**src/rtl/ps2_pkg.sv**
```systemverilog
// Shared types and constants for the PS/2 host transmit path.
package ps2_pkg;

    typedef enum logic [2:0] {
        IDLE      = 3'd0,
        INHIBIT   = 3'd1,
        RTS       = 3'd2,
        SHIFT     = 3'd3,
        WAIT_IDLE = 3'd4
    } ps2_state_e;

    localparam logic [7:0] CMD_SET_LEDS = 8'hED;
    localparam logic [7:0] CMD_ENABLE   = 8'hF4;
    localparam logic [7:0] CMD_RESET    = 8'hFF;

    localparam logic [7:0] RSP_ACK      = 8'hFA;
    localparam logic [7:0] RSP_RESEND   = 8'hFE;

    // Falls per frame: 8 data, parity, stop, ack.
    localparam logic [3:0] FRAME_BITS   = 4'd11;

    // PS/2 uses odd parity over the data byte.
    function automatic logic odd_parity(input logic [7:0] b);
        return ~^b;
    endfunction

endpackage

```
**src/rtl/ps2_line_filter.sv**
```systemverilog
// Synchronizer, stability filter and fall detector for one raw PS/2 line.
// The filtered level only moves after FILTER_LEN consecutive samples that
// disagree with it, which rejects glitches on the slow open-drain lines.
module ps2_line_filter #(
    parameter int FILTER_LEN = 8
) (
    input  logic clk_i,
    input  logic rst_i,
    input  logic line_i,
    output logic level_o,
    output logic fall_o
);

    localparam int CW = $clog2(FILTER_LEN + 1);
    localparam logic [CW-1:0] CNT_LAST = CW'(FILTER_LEN - 1);

    logic [1:0]    sync_q;
    logic          filt_q;
    logic          filt_d;
    logic          prev_q;
    logic [CW-1:0] cnt_q;
    logic [CW-1:0] cnt_d;

    // Count consecutive disagreeing samples; flip the level on the last one.
    always_comb begin
        filt_d = filt_q;
        cnt_d  = '0;
        if (sync_q[1] != filt_q) begin
            if (cnt_q == CNT_LAST) begin
                filt_d = sync_q[1];
            end else begin
                cnt_d = cnt_q + 1'b1;
            end
        end
    end

    // Idle PS/2 lines are high, so everything resets to 1.
    always_ff @(posedge clk_i) begin
        if (rst_i) begin
            sync_q <= 2'b11;
            filt_q <= 1'b1;
            prev_q <= 1'b1;
            cnt_q  <= '0;
        end else begin
            sync_q <= {sync_q[0], line_i};
            filt_q <= filt_d;
            prev_q <= filt_q;
            cnt_q  <= cnt_d;
        end
    end

    assign level_o = filt_q;
    assign fall_o  = prev_q & ~filt_q;

endmodule

```
**src/rtl/ps2_host_tx.sv**
```systemverilog
// Host-to-device PS/2 command transmitter. Runs on the system clock,
// oversampling the keyboard clock, and drives the open-drain lines through
// drive-low enables. busy lets the neighbouring receive path ignore the bus.
module ps2_host_tx #(
    parameter int INHIBIT_CYCLES = 12000,
    parameter int TIMEOUT_CYCLES = 2000000,
    parameter int FILTER_LEN     = 8
) (
    input  logic       clk,
    input  logic       rst,
    input  logic [7:0] tx_data,
    input  logic       tx_valid,
    output logic       tx_ready,
    output logic       busy,
    output logic       done,
    output logic       ack_ok,
    output logic       timeout,
    input  logic       ps2_clk_in,
    input  logic       ps2_data_in,
    output logic       ps2_clk_drive_low,
    output logic       ps2_data_drive_low
);

    import ps2_pkg::*;

    localparam int TMAX = (INHIBIT_CYCLES > TIMEOUT_CYCLES) ? INHIBIT_CYCLES : TIMEOUT_CYCLES;
    localparam int TW   = $clog2(TMAX + 1);
    localparam logic [TW-1:0] INH_LOAD = TW'(INHIBIT_CYCLES - 1);
    localparam logic [TW-1:0] TO_LOAD  = TW'(TIMEOUT_CYCLES - 1);

    logic clk_level;
    logic clk_fall;
    logic data_level;
    logic data_fall_unused;

    ps2_line_filter #(.FILTER_LEN(FILTER_LEN)) u_clk_filt (
        .clk_i   (clk),
        .rst_i   (rst),
        .line_i  (ps2_clk_in),
        .level_o (clk_level),
        .fall_o  (clk_fall)
    );

    ps2_line_filter #(.FILTER_LEN(FILTER_LEN)) u_data_filt (
        .clk_i   (clk),
        .rst_i   (rst),
        .line_i  (ps2_data_in),
        .level_o (data_level),
        .fall_o  (data_fall_unused)
    );

    ps2_state_e    state_q;
    logic [7:0]    byte_q;
    logic          parity_q;
    logic [3:0]    bit_cnt_q;
    logic [3:0]    bit_cnt_d;
    logic [TW-1:0] timer_q;
    logic          ack_pend_q;
    logic          tx_ready_q;
    logic          busy_q;
    logic          done_q;
    logic          ack_ok_q;
    logic          timeout_q;
    logic          clk_dl_q;
    logic          data_dl_q;
    logic          timer_zero;
    logic          timeout_hit;

    assign bit_cnt_d   = bit_cnt_q + 4'd1;
    assign timer_zero  = (timer_q == '0);
    // Expiry is checked before any fall, so a coincident fall loses.
    assign timeout_hit = timer_zero &&
                         ((state_q == RTS) || (state_q == SHIFT) || (state_q == WAIT_IDLE));

    // Transfer sequencer: inhibit, request-to-send, clock out the frame,
    // read the ack, then wait for the bus to go idle before reporting.
    always_ff @(posedge clk) begin
        if (rst) begin
            state_q    <= IDLE;
            byte_q     <= '0;
            parity_q   <= 1'b0;
            bit_cnt_q  <= '0;
            timer_q    <= '0;
            ack_pend_q <= 1'b0;
            tx_ready_q <= 1'b1;
            busy_q     <= 1'b0;
            done_q     <= 1'b0;
            ack_ok_q   <= 1'b0;
            timeout_q  <= 1'b0;
            clk_dl_q   <= 1'b0;
            data_dl_q  <= 1'b0;
        end else begin
            done_q <= 1'b0;
            if (timeout_hit) begin
                clk_dl_q   <= 1'b0;
                data_dl_q  <= 1'b0;
                done_q     <= 1'b1;
                ack_ok_q   <= 1'b0;
                timeout_q  <= 1'b1;
                tx_ready_q <= 1'b1;
                busy_q     <= 1'b0;
                state_q    <= IDLE;
            end else begin
                unique case (state_q)
                    IDLE: begin
                        if (tx_valid && tx_ready_q) begin
                            byte_q     <= tx_data;
                            parity_q   <= odd_parity(tx_data);
                            tx_ready_q <= 1'b0;
                            busy_q     <= 1'b1;
                            clk_dl_q   <= 1'b1;
                            timer_q    <= INH_LOAD;
                            state_q    <= INHIBIT;
                        end
                    end
                    INHIBIT: begin
                        if (timer_zero) begin
                            // Start bit goes down while clock is still held;
                            // clock is released on the first RTS cycle.
                            data_dl_q <= 1'b1;
                            bit_cnt_q <= '0;
                            timer_q   <= TO_LOAD;
                            state_q   <= RTS;
                        end else begin
                            timer_q <= timer_q - 1'b1;
                        end
                    end
                    RTS, SHIFT: begin
                        clk_dl_q <= 1'b0;
                        if (clk_fall) begin
                            bit_cnt_q <= bit_cnt_d;
                            timer_q   <= TO_LOAD;
                            state_q   <= SHIFT;
                            if (bit_cnt_d <= 4'd8) begin
                                data_dl_q <= ~byte_q[bit_cnt_q[2:0]];
                            end else if (bit_cnt_d == 4'd9) begin
                                data_dl_q <= ~parity_q;
                            end else if (bit_cnt_d == 4'd10) begin
                                data_dl_q <= 1'b0;
                            end else if (bit_cnt_d == FRAME_BITS) begin
                                ack_pend_q <= ~data_level;
                                state_q    <= WAIT_IDLE;
                            end
                        end else begin
                            timer_q <= timer_q - 1'b1;
                        end
                    end
                    WAIT_IDLE: begin
                        if (clk_level && data_level) begin
                            done_q     <= 1'b1;
                            ack_ok_q   <= ack_pend_q;
                            timeout_q  <= 1'b0;
                            tx_ready_q <= 1'b1;
                            busy_q     <= 1'b0;
                            state_q    <= IDLE;
                        end else if (clk_fall) begin
                            timer_q <= TO_LOAD;
                        end else begin
                            timer_q <= timer_q - 1'b1;
                        end
                    end
                    default: state_q <= IDLE;
                endcase
            end
        end
    end

    assign tx_ready           = tx_ready_q;
    assign busy               = busy_q;
    assign done               = done_q;
    assign ack_ok             = ack_ok_q;
    assign timeout            = timeout_q;
    assign ps2_clk_drive_low  = clk_dl_q;
    assign ps2_data_drive_low = data_dl_q;

endmodule

```
**config.mk**
```make
export PLATFORM = asap7
export DESIGN_NAME = ps2_host_tx
export DESIGN_NICKNAME = d
export VERILOG_FILES = /design/src/rtl/ps2_pkg.sv /design/src/rtl/ps2_line_filter.sv /design/src/rtl/ps2_host_tx.sv
export SDC_FILE = /design/constraint.sdc
export NUM_CORES = 1
export LEC_CHECK = 0
export BUFFER_PORTS_ARGS = -buffer_cell BUFx2_ASAP7_75t_R
export CAP_MARGIN = 20
export CORE_MARGIN = 1.5
export CORE_UTILIZATION = 40
export CORNER = TC
export DETAILED_ROUTE_END_ITERATION = 6
export PLACE_DENSITY = 0.63
export SKIP_CTS_REPAIR_TIMING = 1
export SYNTH_ARGS = -nofsm -noshare
export SYNTH_HDL_FRONTEND = slang
export SYNTH_SLANG_ARGS = --single-unit
```
**constraint.sdc**
```tcl
# times in ps, capacitances in fF
create_clock -name clk -period 335 [get_ports clk]
set_input_delay 50.25 -clock clk [delete_from_list [all_inputs] [get_ports clk]]
set_output_delay 50.25 -clock clk [all_outputs]
set_load 1 [all_outputs]
```
# --- Word level (Yosys, flattened, before mapping) ---
# Index checks and enable logic that the tools add are counted.
op_classes:
  add_sub_neg: 4
  order_cmp: 2
  eq_ne: 17
  muxes: 37
  bitwise_logic: 11
  n_reduce_logical: 30
ops:
  columns: ["op", "count"]
  rows:
  - ["21-bit two-way mux", 4]
  - ["21-bit one-hot mux with 4 select lines", 1]
  - ["3-bit two-way mux", 8]
  - ["21-bit zero test", 1]
  - ["21-bit by 1-bit subtractor with 21-bit output, second input constant", 1]
  - ["4-bit AND reduction", 4]
  - ["1-bit two-way mux", 15]
  - ["4-bit by 1-bit adder with 4-bit output, second input constant", 3]
  - ["4-bit == test, second input constant", 3]
  - ["3-bit one-hot mux with 4 select lines", 1]
  - ["1-bit inverter", 10]
  - ["2-bit AND reduction", 5]
  - ["2-bit nonzero test", 5]
  - ["4-bit by 3-bit == test with 1-bit output, second input constant", 2]
  - ["4-bit two-way mux", 2]
  - ["2-bit inequality test, second input constant", 4]
  - ["1-bit one-hot mux with 2 select lines", 4]
  - ["4-bit one-hot mux with 2 select lines", 1]
  - ["8-bit XNOR reduction", 1]
  - ["7-bit AND reduction", 1]
  - ["3-bit by 2-bit == test with 1-bit output, second input constant", 2]
  - ["3-bit AND reduction", 2]
  - ["3-bit OR reduction", 2]
  - ["4-bit <= comparator, second input constant", 1]
  - ["13 further kinds", 18]
word_totals:
  register_bits: 60
  inputBits: 13
  out_inout_bits: 7
  word_cells: 121

# --- Depth between registers and ports, before layout ---
# Gate-level depths: netlist (run 1).
logic_depth:
  ltp_word: 8
  depth_mapped: 8
  mapped_depth_nobuf: 6

# --- Cells and area by module ---
# Synthesis (run 1) repeated with hierarchy kept, for this count alone.
hier_totals:
  hier_cells: 416
  hier_area_um2: 54.223
modules_own_cells:
  columns: ["module", "n_inst", "cells_per_inst", "area_each_um2", "seq_area_each_um2"]
  rows:
  - ["ps2_host_tx", 1, 360, 46.000, 13.122]
  - ["ps2_line_filter", 2, 28, 4.112, 2.333]

# --- Least setup slack after synthesis (run 1) ---
# No wires, ideal clock.
synth_path:
  path_type: "register to register"
  startpoint: "reg timer_q[0]"
  endpoint: "reg timer_q[19]"
  setup_time_ps: 21.3
  arrival_ps: 280.4
  t_required_ps: 313.7
  setup_slack_ps: 33.3
  stages_incl_launch_ff: 9
  n_path_buf: 2
  synth_period_minus_slack_ps: 301.7
  cell_sequence: "DFFHQNx1 AND4x2 BUFx6f AND3x2 BUFx6f OA211x2 OR4x2 OA21x2 OAI22x1"
synth_via:
  elab_chain_cells: 4
  elab_cells_between_ends: 9
  cone_classes: "1 x add/sub; 4 x mux; 1 x bitwise; 3 x reduce/logical"
synth_lines:
  columns: ["element", "line", "rtl"]
  rows:
  - ["start: declaration", "ps2_host_tx.sv:57", "logic [TW-1:0] timer_q;"]
  - ["start signal: assignment", "ps2_host_tx.sv:125", "timer_q <= timer_q - 1'b1;"]
  - ["start signal: assignment", "ps2_host_tx.sv:145", "timer_q <= timer_q - 1'b1;"]
  - ["start signal: assignment", "ps2_host_tx.sv:159", "timer_q <= timer_q - 1'b1;"]
  - ["21-bit by 1-bit subtractor with 21-bit output / 21-bit zero test (equally long branches)", null, null]
  - ["21-bit two-way mux / 1-bit logical AND (equally long branches)", "ps2_host_tx.sv:130, ps2_host_tx.sv:156, ps2_host_tx.sv:72", null]
  - ["21-bit two-way mux / 1-bit inverter (equally long branches)", null, null]
  - ["21-bit one-hot mux with 4 select lines / 4-bit AND reduction (equally long branches)", null, null]
# Parallel ways exist; a longest one is shown, timed or not. The select of a mux whose other input is x is not followed.
# A chain may end at the register's enable or synchronous reset.

# --- Worst setup path in the final report (run 1) ---
layout_path:
  startpoint: "reg timer_q[14]"
  endpoint: "reg timer_q[2]"
layout_via:
  elab_chain_cells: 4
  elab_cells_between_ends: 6
  cone_classes: "2 x mux; 1 x bitwise; 3 x reduce/logical"
layout_lines:
  columns: ["element", "line", "rtl"]
  rows:
  - ["21-bit zero test (*)", "ps2_host_tx.sv:70", "assign timer_zero = (timer_q == '0);"]
  - ["parallel branches: the longest is 3 deep, another holds 21-bit two-way mux", null, null]
# Every way passes the cells marked *.

==> reports/results.tsv, run 1 <==
stage	metric	value	unit
outcome	status	finished, final reports clean	
worst_setup_path	end_kind	flop	
sta	fin_crit	314	ps
sta	maxSlewViolCount	0	
layout	utilization	0.455	
logic_synthesis	synth_seq_area_share	0.366	
grt	grt.overflow.total	0	
logic_synthesis	synth.area.top_cells	DFFHQNx1, AO21x1, NAND2x1	
worst_setup_path	r2r-end	timer_q[2]	
sta	rsz0062_at_grt	false	
route	ant_nets	0	
sta	hold_viol	0	
layout	fin_area	53.7	um2
placed_design	place_congestion	0.524	
cts	cts.htree.levels	3	
layout	syn2layout_area_growth	12.2	%
grt	grt_start_max_net_pins	25	
layout	multi_input_area	27.3	um2
layout	final_common_cell	DFFHQNx1	
logic_synthesis	syn_nets	381	
logic_synthesis	yosysUniqueCellTypes	34	
placed_design	hpwl	659	um
cts	cts_root_buf	BUFx4	
placed_design	io_buffers	19	
route	drt-m2-wl	371	um
layout	seq_area	17.5	um2
hold_path	hold_start	ps2_clk_in	
sta	period_share	0.938	
sta	fin_setup_tns	0	ps
cts	cts_made_buffers	9	
cts	clkSinkCount	60	
placed_design	dpl.cell_count	466	
worst_setup_path	reg2reg_slack	21	ps
logic_synthesis	synth.top_cell.area_share	0.366	
worst_setup_path	crit_arrival	364	ps
logic_synthesis	ys_seq_elements	60	
sta	slew-limit-headroom	0.608	
floorplan	start_util	0.406	
logic_synthesis	synth.avg_cell_area	0.130	um2
route	wl_m3	435	um
floorplan	row_count	40	
power	peakVddDrop	0.00708	V
hold_path	holdCritPathClass	in2reg	
hold_path	min_path_cells	2	
worst_setup_path	critPathKind	reg2reg	
grt	grt_pass1_wl	1490	um
route	wire_per_inst	1.86	um
grt	grt_pass1_vias	3152	
floorplan	die_y	13.9	um
floorplan	die_x	13.9	um
sta	max_freq	3180	MHz
cts	worstSkewPairLatency	64	ps
sta	worst_pin_slew	125	ps
route	vias	3398	
route	drt-pass1-iter-count	2	
layout	layout_common_cells	DFFHQNx1, INVx1, AO21x1	
sta	whs	5.83	ps
worst_setup_path	cp-start-kind	flop	
sta	finalClockSkew	3.92	ps
layout	fillers	588	
logic_synthesis	netlist_instances	368	
route	drt_iter0_drc	74	
layout	fin_cells	482	
layout	fin_nets	410	
route	vias_per_cell	7.05	
route	dr_wl_m4	61	um
power	leakagePower	46.9	nW
logic_synthesis	yosysTopAreaCell	DFFHQNx1	
logic_synthesis	ys_warn_count	1	
cts	path_clk_slew	23	ps
worst_setup_path	critPathRequiredTime	385	ps
route	post-route-drc-count	0	
power	power_density	19000	nW/um2
route	top_layer	M5	
worst_setup_path	reg2reg_from	timer_q[14]	
placed_design	dpl-instance-area	51.6	um2
worst_setup_path	critPathMaxFanout	10	
sta	setup_viol	0	
cts	clock_path_buffers	2	
hold_path	hold_end	u_clk_filt.sync_q[0]	
logic_synthesis	syn-cell-area	47.8	um2
worst_setup_path	rr_worst_depth	6	
layout	n_antenna_cell	0	
grt	gr-usage-all-layers	0.0590	
cts	tritoncts	done	
route	postRouteWirelength	897	um
layout	drive_gt1_frac	0.361	
job	max_cap_violations	0	
floorplan	die_area	194	um2
floorplan	core	118	um2
floorplan	io_pins	20	
-- metrics by stage --
stage	power (mW)	setup WS [ps]
2_1_floorplan	0.780	33.3
3_3_place_gp	0.835	30.5
3_5_place_dp	0.837	28.9
4_1_cts	1.02	23.1
5_1_grt	1.06	10.5
6_report	1.02	20.9
-- worst max-delay path by stage --
stage	start	to	slack [ps]	depth (start not counted)
floorplan	timer_q[0]	timer_q[19]	33	8
global placement	state_q[0]	timer_q[17]	30	7
detailed placement	timer_q[14]	timer_q[3]	29	6
CTS	state_q[0]	timer_q[11]	23	7
global route	state_q[0]	timer_q[17]	11	7
finish	timer_q[14]	timer_q[2]	21	6
-- kinds of logic (layout without fill, tap and decap cells) --
logic type | count (synthesis) | count (layout) | share of synthesized area
AOI/OAI and AO/OA | 115 | 115 | 0.275
buffers and inverters | 53 | 87 | 0.0631
xor gates and xnor gates | 15 | 15 | 0.0503
DFF | 60 | 60 | 0.366
and+or+nand+nor | 125 | 125 | 0.246
-- routing by layer --
| layer | vias to the layer above | track usage |
|---|---|---|
| M6 | 0 | 0 |
| M7 | - | 0 |
| M2 | 1842 | 0.132 |
| M3 | 156 | 0.114 |
| M1 | 1371 | - |
| M5 | 0 | 0.0255 |
| M4 | 29 | 0.0169 |
-- synth_stat cells --
library cell,instances
DFFHQNx1,60
INVx1,35
AO21x1,32
NAND2x1,30
AND3x1,24
OA211x2,21
AND2x2,20
OA21x2,19
OR3x1,16
BUFx2,14
OAI21x1,12
AO32x1,9
XNOR2x2,9
AOI211x1,6
AOI21x1,6
OR2x2,6
XOR2x2,6
AND4x2,5
AND5x1,5
NOR2x1,5
AOI221x1,4
OAI22x1,4
NAND3x1,3
AND2x4,2
AND4x1,2
BUFx3,2
BUFx6f,2
OR4x1,2
OR4x2,2
AND3x2,1
AO211x2,1
AO221x1,1
OR2x4,1
OR5x1,1
-- power breakdown --
| part | switching [mW] | internal [mW] |
|---|---|---|
| sequential | 0.0329 | 0.290 |
| clock | 0.0919 | 0.0986 |
| combinational | 0.260 | 0.249 |
| total | 0.385 | 0.637 |
-- worst max-delay path, stage by stage (launching register included) --
cell and delay, ps:
DFFHQNx1 66, AND4x1 58, AND3x1 41, AO21x1 50
NAND2x1 32, AND2x2 34, AOI221x1 15
-- registers in the layout, summed over array words and instances, names as in the netlist --
register and count:
u_clk_filt.prev_q 1, u_data_filt.sync_q 2, u_data_filt.cnt_q 4, u_data_filt.level_o 1, tx_ready 1, byte_q 8, u_clk_filt.sync_q 2, timer_q 21
ack_pend_q 1, busy 1, u_clk_filt.level_o 1, done 1, state_q 3, parity_q 1, bit_cnt_q 4, ps2_clk_drive_low 1
ps2_data_drive_low 1, timeout 1, u_clk_filt.cnt_q 4, ack_ok 1
-- area by class of cell --
class,instances,share of cell area
Tap cell,80,0.0435
Multi-Input combinational cell,255,0.509
Clock buffer,11,0.0291
Sequential cell,60,0.326
Clock inverter,5,0.00897
Inverter,35,0.0285
Timing Repair Buffer,36,0.0546
Note: power is estimated with default switching activity, not from simulation.
==> run 2, diff against run 1 <==
--- a/config.mk
+++ b/config.mk
@@ -7,11 +7,13 @@
 export LEC_CHECK = 0
 export BUFFER_PORTS_ARGS = -buffer_cell BUFx2_ASAP7_75t_R
 export CAP_MARGIN = 20
+export CELL_PAD_IN_SITES_DETAIL_PLACEMENT = 1
+export CELL_PAD_IN_SITES_GLOBAL_PLACEMENT = 1
 export CORE_MARGIN = 1.5
 export CORE_UTILIZATION = 40
 export CORNER = TC
 export DETAILED_ROUTE_END_ITERATION = 6
-export PLACE_DENSITY = 0.63
+export PLACE_DENSITY = 0.74
 export SKIP_CTS_REPAIR_TIMING = 1
 export SYNTH_ARGS = -nofsm -noshare
 export SYNTH_HDL_FRONTEND = slang
==> run 2 against run 1 <==
Cell count is 0.41% higher. Clock power increased by 7%. Maximum frequency is 2.3% lower. Via count rose by 2.1%. Register-to-register slack lost 7 ps. Core utilization increased by 0.30 points. Routed wire length is 11% higher. Count of clock-buffer cells in the layout grew 2. First-iteration DRC count shrank 5.4%. Largest cell class unchanged.
==> reports/results.tsv, run 2 (same netlist as run 1, synthesis figures left out) <==
stage	metric	value	unit	change
placed_design	dpl_worst_slack	21.7	ps	-7.23 ps
grt	grt_start_max_net_pins	23		-8.0%
sta	rsz0062_at_grt	false		
sta	worst_pin_slew	122	ps	-3.40 ps
worst_setup_path	reg2reg_from	state_q[0]		
floorplan	start_util	0.406		unchanged
worst_setup_path	critPathKind	reg2reg		
sta	hold_viol	0		unchanged
cts	path_clk_slew	23	ps	about the same
sta	max_freq	3110	MHz	-2.3%
layout	n_antenna_cell	0		unchanged
sta	whs	7.49	ps	+1.65 ps
layout	layout_common_cells	DFFHQNx1, INVx1, AO21x1		
route	vias_per_cell	7.17		+1.7%
sta	finalClockSkew	4.57	ps	+0.648 ps
route	vias	3469		+2.1%
placed_design	io_buffers	19		unchanged
route	post-route-drc-count	0		unchanged
worst_setup_path	startpoint	state_q[0]		
grt	gr-usage-all-layers	0.0638		+0.00482
layout	final_common_cell	DFFHQNx1		
worst_setup_path	cp-start-kind	flop		
cts	tritoncts	done		
sta	maxSlewViolCount	0		unchanged
hold_path	holdCritPathClass	in2reg		
layout	utilization	0.458		+0.00297
floorplan	row_count	40		unchanged
worst_setup_path	end_kind	flop		
worst_setup_path	crit_chain	AND2x4, OA211x2, OR3x1, NAND2x1, BUFx6f, AO21x1, AOI211x1		
route	postRouteWirelength	992	um	+11%
placed_design	hpwl	741	um	+12%
floorplan	core	118	um2	unchanged
power	leakagePower	47.5	nW	+1.4%
sta	setup_viol	0		unchanged
layout	drive_gt1_frac	0.364		+0.00316
cts	cts_root_buf	BUFx4		
worst_setup_path	critPathRequiredTime	389	ps	+4 ps
power	power_density	19300	nW/um2	+1.4%
cts	clkSinkCount	60		unchanged
hold_path	hold_start	ps2_clk_in		
worst_setup_path	crit_arrival	376	ps	+12 ps
sta	setup_slack	13.5	ps	-7.44 ps
layout	largest_register_ff_count	21		unchanged
route	wire_per_inst	2.05	um	+10%
grt	grt_pass1_vias	3307		+4.9%
layout	largest_register	timer_q		
worst_setup_path	max_stage_delay	72	ps	+6 ps
layout	top_regs	timer_q (21), byte_q (8)		
layout	syn2layout_area_growth	12.9	%	
layout	fin_area	54.0	um2	+0.65%
route	drt-pass1-iter-count	3		+1
worst_setup_path	crit_slowest_cell	DFFHQNx1		
grt	grt.overflow.total	0		unchanged
cts	worstSkewPairLatency	63	ps	about the same
sta	period_share	0.960		+0.0222
placed_design	place_congestion	0.546		+4.1%
floorplan	io_pins	20		unchanged
power	peakVddDrop	0.00639	V	-9.8%
sta	fin_setup_tns	0	ps	unchanged
route	ant_nets	0		unchanged
floorplan	die_area	194	um2	unchanged
cts	cts_made_buffers	9		unchanged
sta	fin_crit	322	ps	+7.44 ps
cts	cts.htree.levels	3		unchanged
worst_setup_path	critPathMaxFanout	9		-1
job	max_cap_violations	0		unchanged
grt	grt_pass1_wl	1610	um	+7.6%
floorplan	die_x	13.9	um	unchanged
route	drt_iter0_drc	70		-5.4%
floorplan	die_y	13.9	um	unchanged
placed_design	dpl-instance-area	51.8	um2	+0.34%
layout	fin_nets	412		+0.49%
cts	clock_path_buffers	2		unchanged
sta	slew-limit-headroom	0.619		+0.0106
outcome	status	finished, final reports clean		
-- run 2: cell count changes in the layout (fill, tap and decap cells not counted), sizes merged --
cell and change:
BUF +4, INV -2
-- run 2: where the power goes --
part	switching (mW)	internal, mW	total [mW]
Combinational	0.266	0.248	0.514
Sequential	0.0334	0.290	0.323
Clock	0.0872	0.118	0.205
-- run 2: area by class of cell --
class | instances | area, um2
multi-input cells | 255 | 27.3
clock buffers | 13 | 1.94
flip-flops and latches | 60 | 17.5
inverters | 35 | 1.53
well taps | 80 | 2.33
repair buffers | 38 | 3.11
fillers | 764 | 63.8
clock inverters | 3 | 0.277
-- run 2: critical path: cells and delay by family (launching register included) --
family,cells,cell delay [ps]
and+or+nand+nor,3,130
buffers and inverters,1,33
AOI/OAI and AO/OA,3,77
DFF,1,72
-- run 2: worst paths after layout --
path,to,slack [ps],cells past startpoint
worst min register to register,u_data_filt.sync_q[1],48,1
worst min-delay path,u_clk_filt.sync_q[0],7,2
worst max-delay path,timer_q[17],13,7
worst max register to register,timer_q[17],13,7
-- run 2: per-layer routing --
layer	up-vias	wire length (um)	global-route usage
M1	1375	-	-
M2	1934	420	0.146
M3	128	485	0.126
M4	32	61	0.0191
M5	0	24	0.0188
M6	0	0	0
M7	-	0	0
-- run 2: per-stage QoR --
step | cells | power [mW]
detailed placement | 468 | 0.846
finish | 484 | 1.04
floorplan | 368 | 0.780
CTS | 484 | 1.04
global placement | 468 | 0.838
global route | 484 | 1.08
==> run 3, diff against run 2 <==
==> constraint.sdc (replaced) <==
# times in ps, capacitances in fF
create_clock -name clk -period 330 [get_ports clk]
set_input_delay 49.5 -clock clk [delete_from_list [all_inputs] [get_ports clk]]
set_output_delay 49.5 -clock clk [all_outputs]
set_load 1 [all_outputs]
==> run 3 against run 2 <==
Sequential cell count stayed put. Clock power hardly changed. Global-route usage is 0.13 points lower. Core utilization is 0.33 points higher.
==> reports/results.tsv, run 3 (same netlist as run 1, synthesis figures left out) <==
stage	metric	value	unit	change
worst_setup_path	crit_slowest_cell	DFFHQNx1		
route	postRouteWirelength	976	um	-1.6%
power	peakVddDrop	0.00612	V	-4.2%
floorplan	start_util	0.406		unchanged
route	drt_iter0_drc	62		-11%
power	power_density	19300	nW/um2	about the same
power	power	1.05	mW	+0.64%
worst_setup_path	max_stage_delay	73	ps	about the same
sta	period_share	0.958		-0.00161
floorplan	row_count	40		unchanged
layout	top_regs	timer_q (21), byte_q (8)		
grt	grt_pass1_wl	1580	um	-1.6%
route	post-route-drc-count	0		unchanged
worst_setup_path	cp-start-kind	flop		
route	drt-pass1-iter-count	3		unchanged
route	wl_m3	475	um	-2.1%
floorplan	io_pins	20		unchanged
layout	syn2layout_area_growth	13.7	%	
layout	n_antenna_cell	0		unchanged
sta	fin_crit	316	ps	-5.33 ps
grt	grt.overflow.total	0		unchanged
floorplan	die_x	13.9	um	unchanged
hold_path	hold_start	ps2_data_in		
layout	layout_common_cells	DFFHQNx1, INVx1, AO21x1		
route	drt-m2-wl	414	um	-1.4%
cts	clock_path_buffers	2		unchanged
worst_setup_path	end_kind	flop		
worst_setup_path	crit_chain	AND2x4, OA211x2, OR3x1, NAND2x1, AO21x1, AO32x1		
layout	fin_area	54.4	um2	+0.73%
hold_path	hold_end	u_data_filt.sync_q[0]		
hold_path	holdCritPathClass	in2reg		
sta	maxSlewViolCount	0		unchanged
cts	clkSinkCount	60		unchanged
layout	final_common_cell	DFFHQNx1		
outcome	status	finished, final reports clean		
layout	fin_nets	413		+0.24%
layout	largest_register_ff_count	21		unchanged
layout	fin_cells	485		+0.21%
worst_setup_path	r2r-end	timer_q[10]		
placed_design	place_congestion	0.543		-0.62%
sta	fin_setup_tns	0	ps	unchanged
route	vias	3452		-0.49%
hold_path	min_path_cells	2		unchanged
floorplan	die_y	13.9	um	unchanged
sta	hold_viol	0		unchanged
cts	cts_made_buffers	9		unchanged
route	dr_wl_m4	52	um	-15%
worst_setup_path	reg2reg_from	state_q[0]		
worst_setup_path	critPathKind	reg2reg		
sta	worst_pin_slew	116	ps	-5.48 ps
sta	max_freq	3160	MHz	+1.7%
cts	tritoncts	done		
sta	setup_slack	13.8	ps	+0.332 ps
route	ant_nets	0		unchanged
cts	path_clk_slew	24	ps	about the same
cts	cts_root_buf	BUFx4		
grt	grt_pass1_vias	3276		-0.94%
job	max_cap_violations	0		unchanged
floorplan	die_area	194	um2	unchanged
grt	grt_start_max_net_pins	23		unchanged
layout	largest_register	timer_q		
power	leakagePower	47.4	nW	-0.37%
placed_design	io_buffers	19		unchanged
placed_design	dpl.cell_count	468		unchanged
sta	finalClockSkew	6.08	ps	+1.51 ps
route	wire_per_inst	2.01	um	-1.8%
placed_design	dpl-instance-area	51.8	um2	unchanged
floorplan	core	118	um2	unchanged
sta	rsz0062_at_grt	false		
sta	setup_viol	0		unchanged
worst_setup_path	critPathMaxFanout	11		+2
worst_setup_path	crit_arrival	368	ps	-7 ps
cts	cts.htree.levels	3		unchanged
cts	worstSkewPairLatency	66	ps	+3 ps
route	vias_per_cell	7.12		-0.70%
placed_design	hpwl	741	um	about the same
worst_setup_path	critPathRequiredTime	382	ps	-7 ps
worst_setup_path	reg2reg_slack	14	ps	about the same
grt	gr-usage-all-layers	0.0625		-0.00130
worst_setup_path	rr_worst_depth	6		-1
sta	slew-limit-headroom	0.636		+0.0171
placed_design	dpl_worst_slack	17.4	ps	-4.27 ps
layout	drive_gt1_frac	0.365		+0.00157
==> run 3: cell count changes in the layout (fill, tap and decap cells not counted) <==
cell,previous run,this run
BUFx10,0,1
BUFx2,21,20
BUFx24,2,1
CKINVDCx5p33,0,2
INVx3,1,0
INVx5,2,1
INVx6,0,2
==> run 3: routing by layer <==
layer,global-route usage,vias to the layer above,share of wire
M1,-,1377,-
M2,0.144,1907,0.42
M3,0.121,132,0.49
M4,0.0132,36,0.053
M5,0.0263,0,0.034
M6,0,0,0
M7,0,-,0
==> run 3: how the worst max path moves through the flow <==
| stage | endpoint | slack (ps) | from | depth (start not counted) |
|---|---|---|---|---|
| 6_report | timer_q[10] | 14 | state_q[0] | 6 |
| 5_1_grt | timer_q[2] | 7 | timer_q[14] | 6 |
| 4_1_cts | timer_q[10] | 19 | state_q[0] | 6 |
| 3_5_place_dp | timer_q[10] | 17 | state_q[0] | 6 |
| 3_3_place_gp | timer_q[10] | 23 | state_q[0] | 6 |
| 2_1_floorplan | timer_q[19] | 28 | timer_q[0] | 8 |
==> run 3: power breakdown <==
group / internal [mW] / switching, mW
Clock: 0.102 / 0.100
Sequential: 0.294 / 0.0343
Combinational: 0.253 / 0.266
==> run 3: final cells by class <==
cell class | instances | area [um2]
inverters | 35 | 1.53
repair buffers | 39 | 3.18
clock buffers | 11 | 1.56
multi-input cells | 255 | 27.3
flip-flops and latches | 60 | 17.5
well taps | 80 | 2.33
fillers | 757 | 63.4
clock inverters | 5 | 0.977
==> run 3: worst max-delay path, delay by kind of cell, from the launching register on <==
family          cells  cell delay [ps]
simple gates        3              132
compound gates      3               94
flops               1               73
==> run 3: per-stage QoR <==
step	util	hold WS [ps]
detailed placement	0.440	46.6
global placement	0.440	46.0
CTS	0.461	3.11
finish	0.462	4.39
floorplan	-	45.7
global route	0.462	2.48
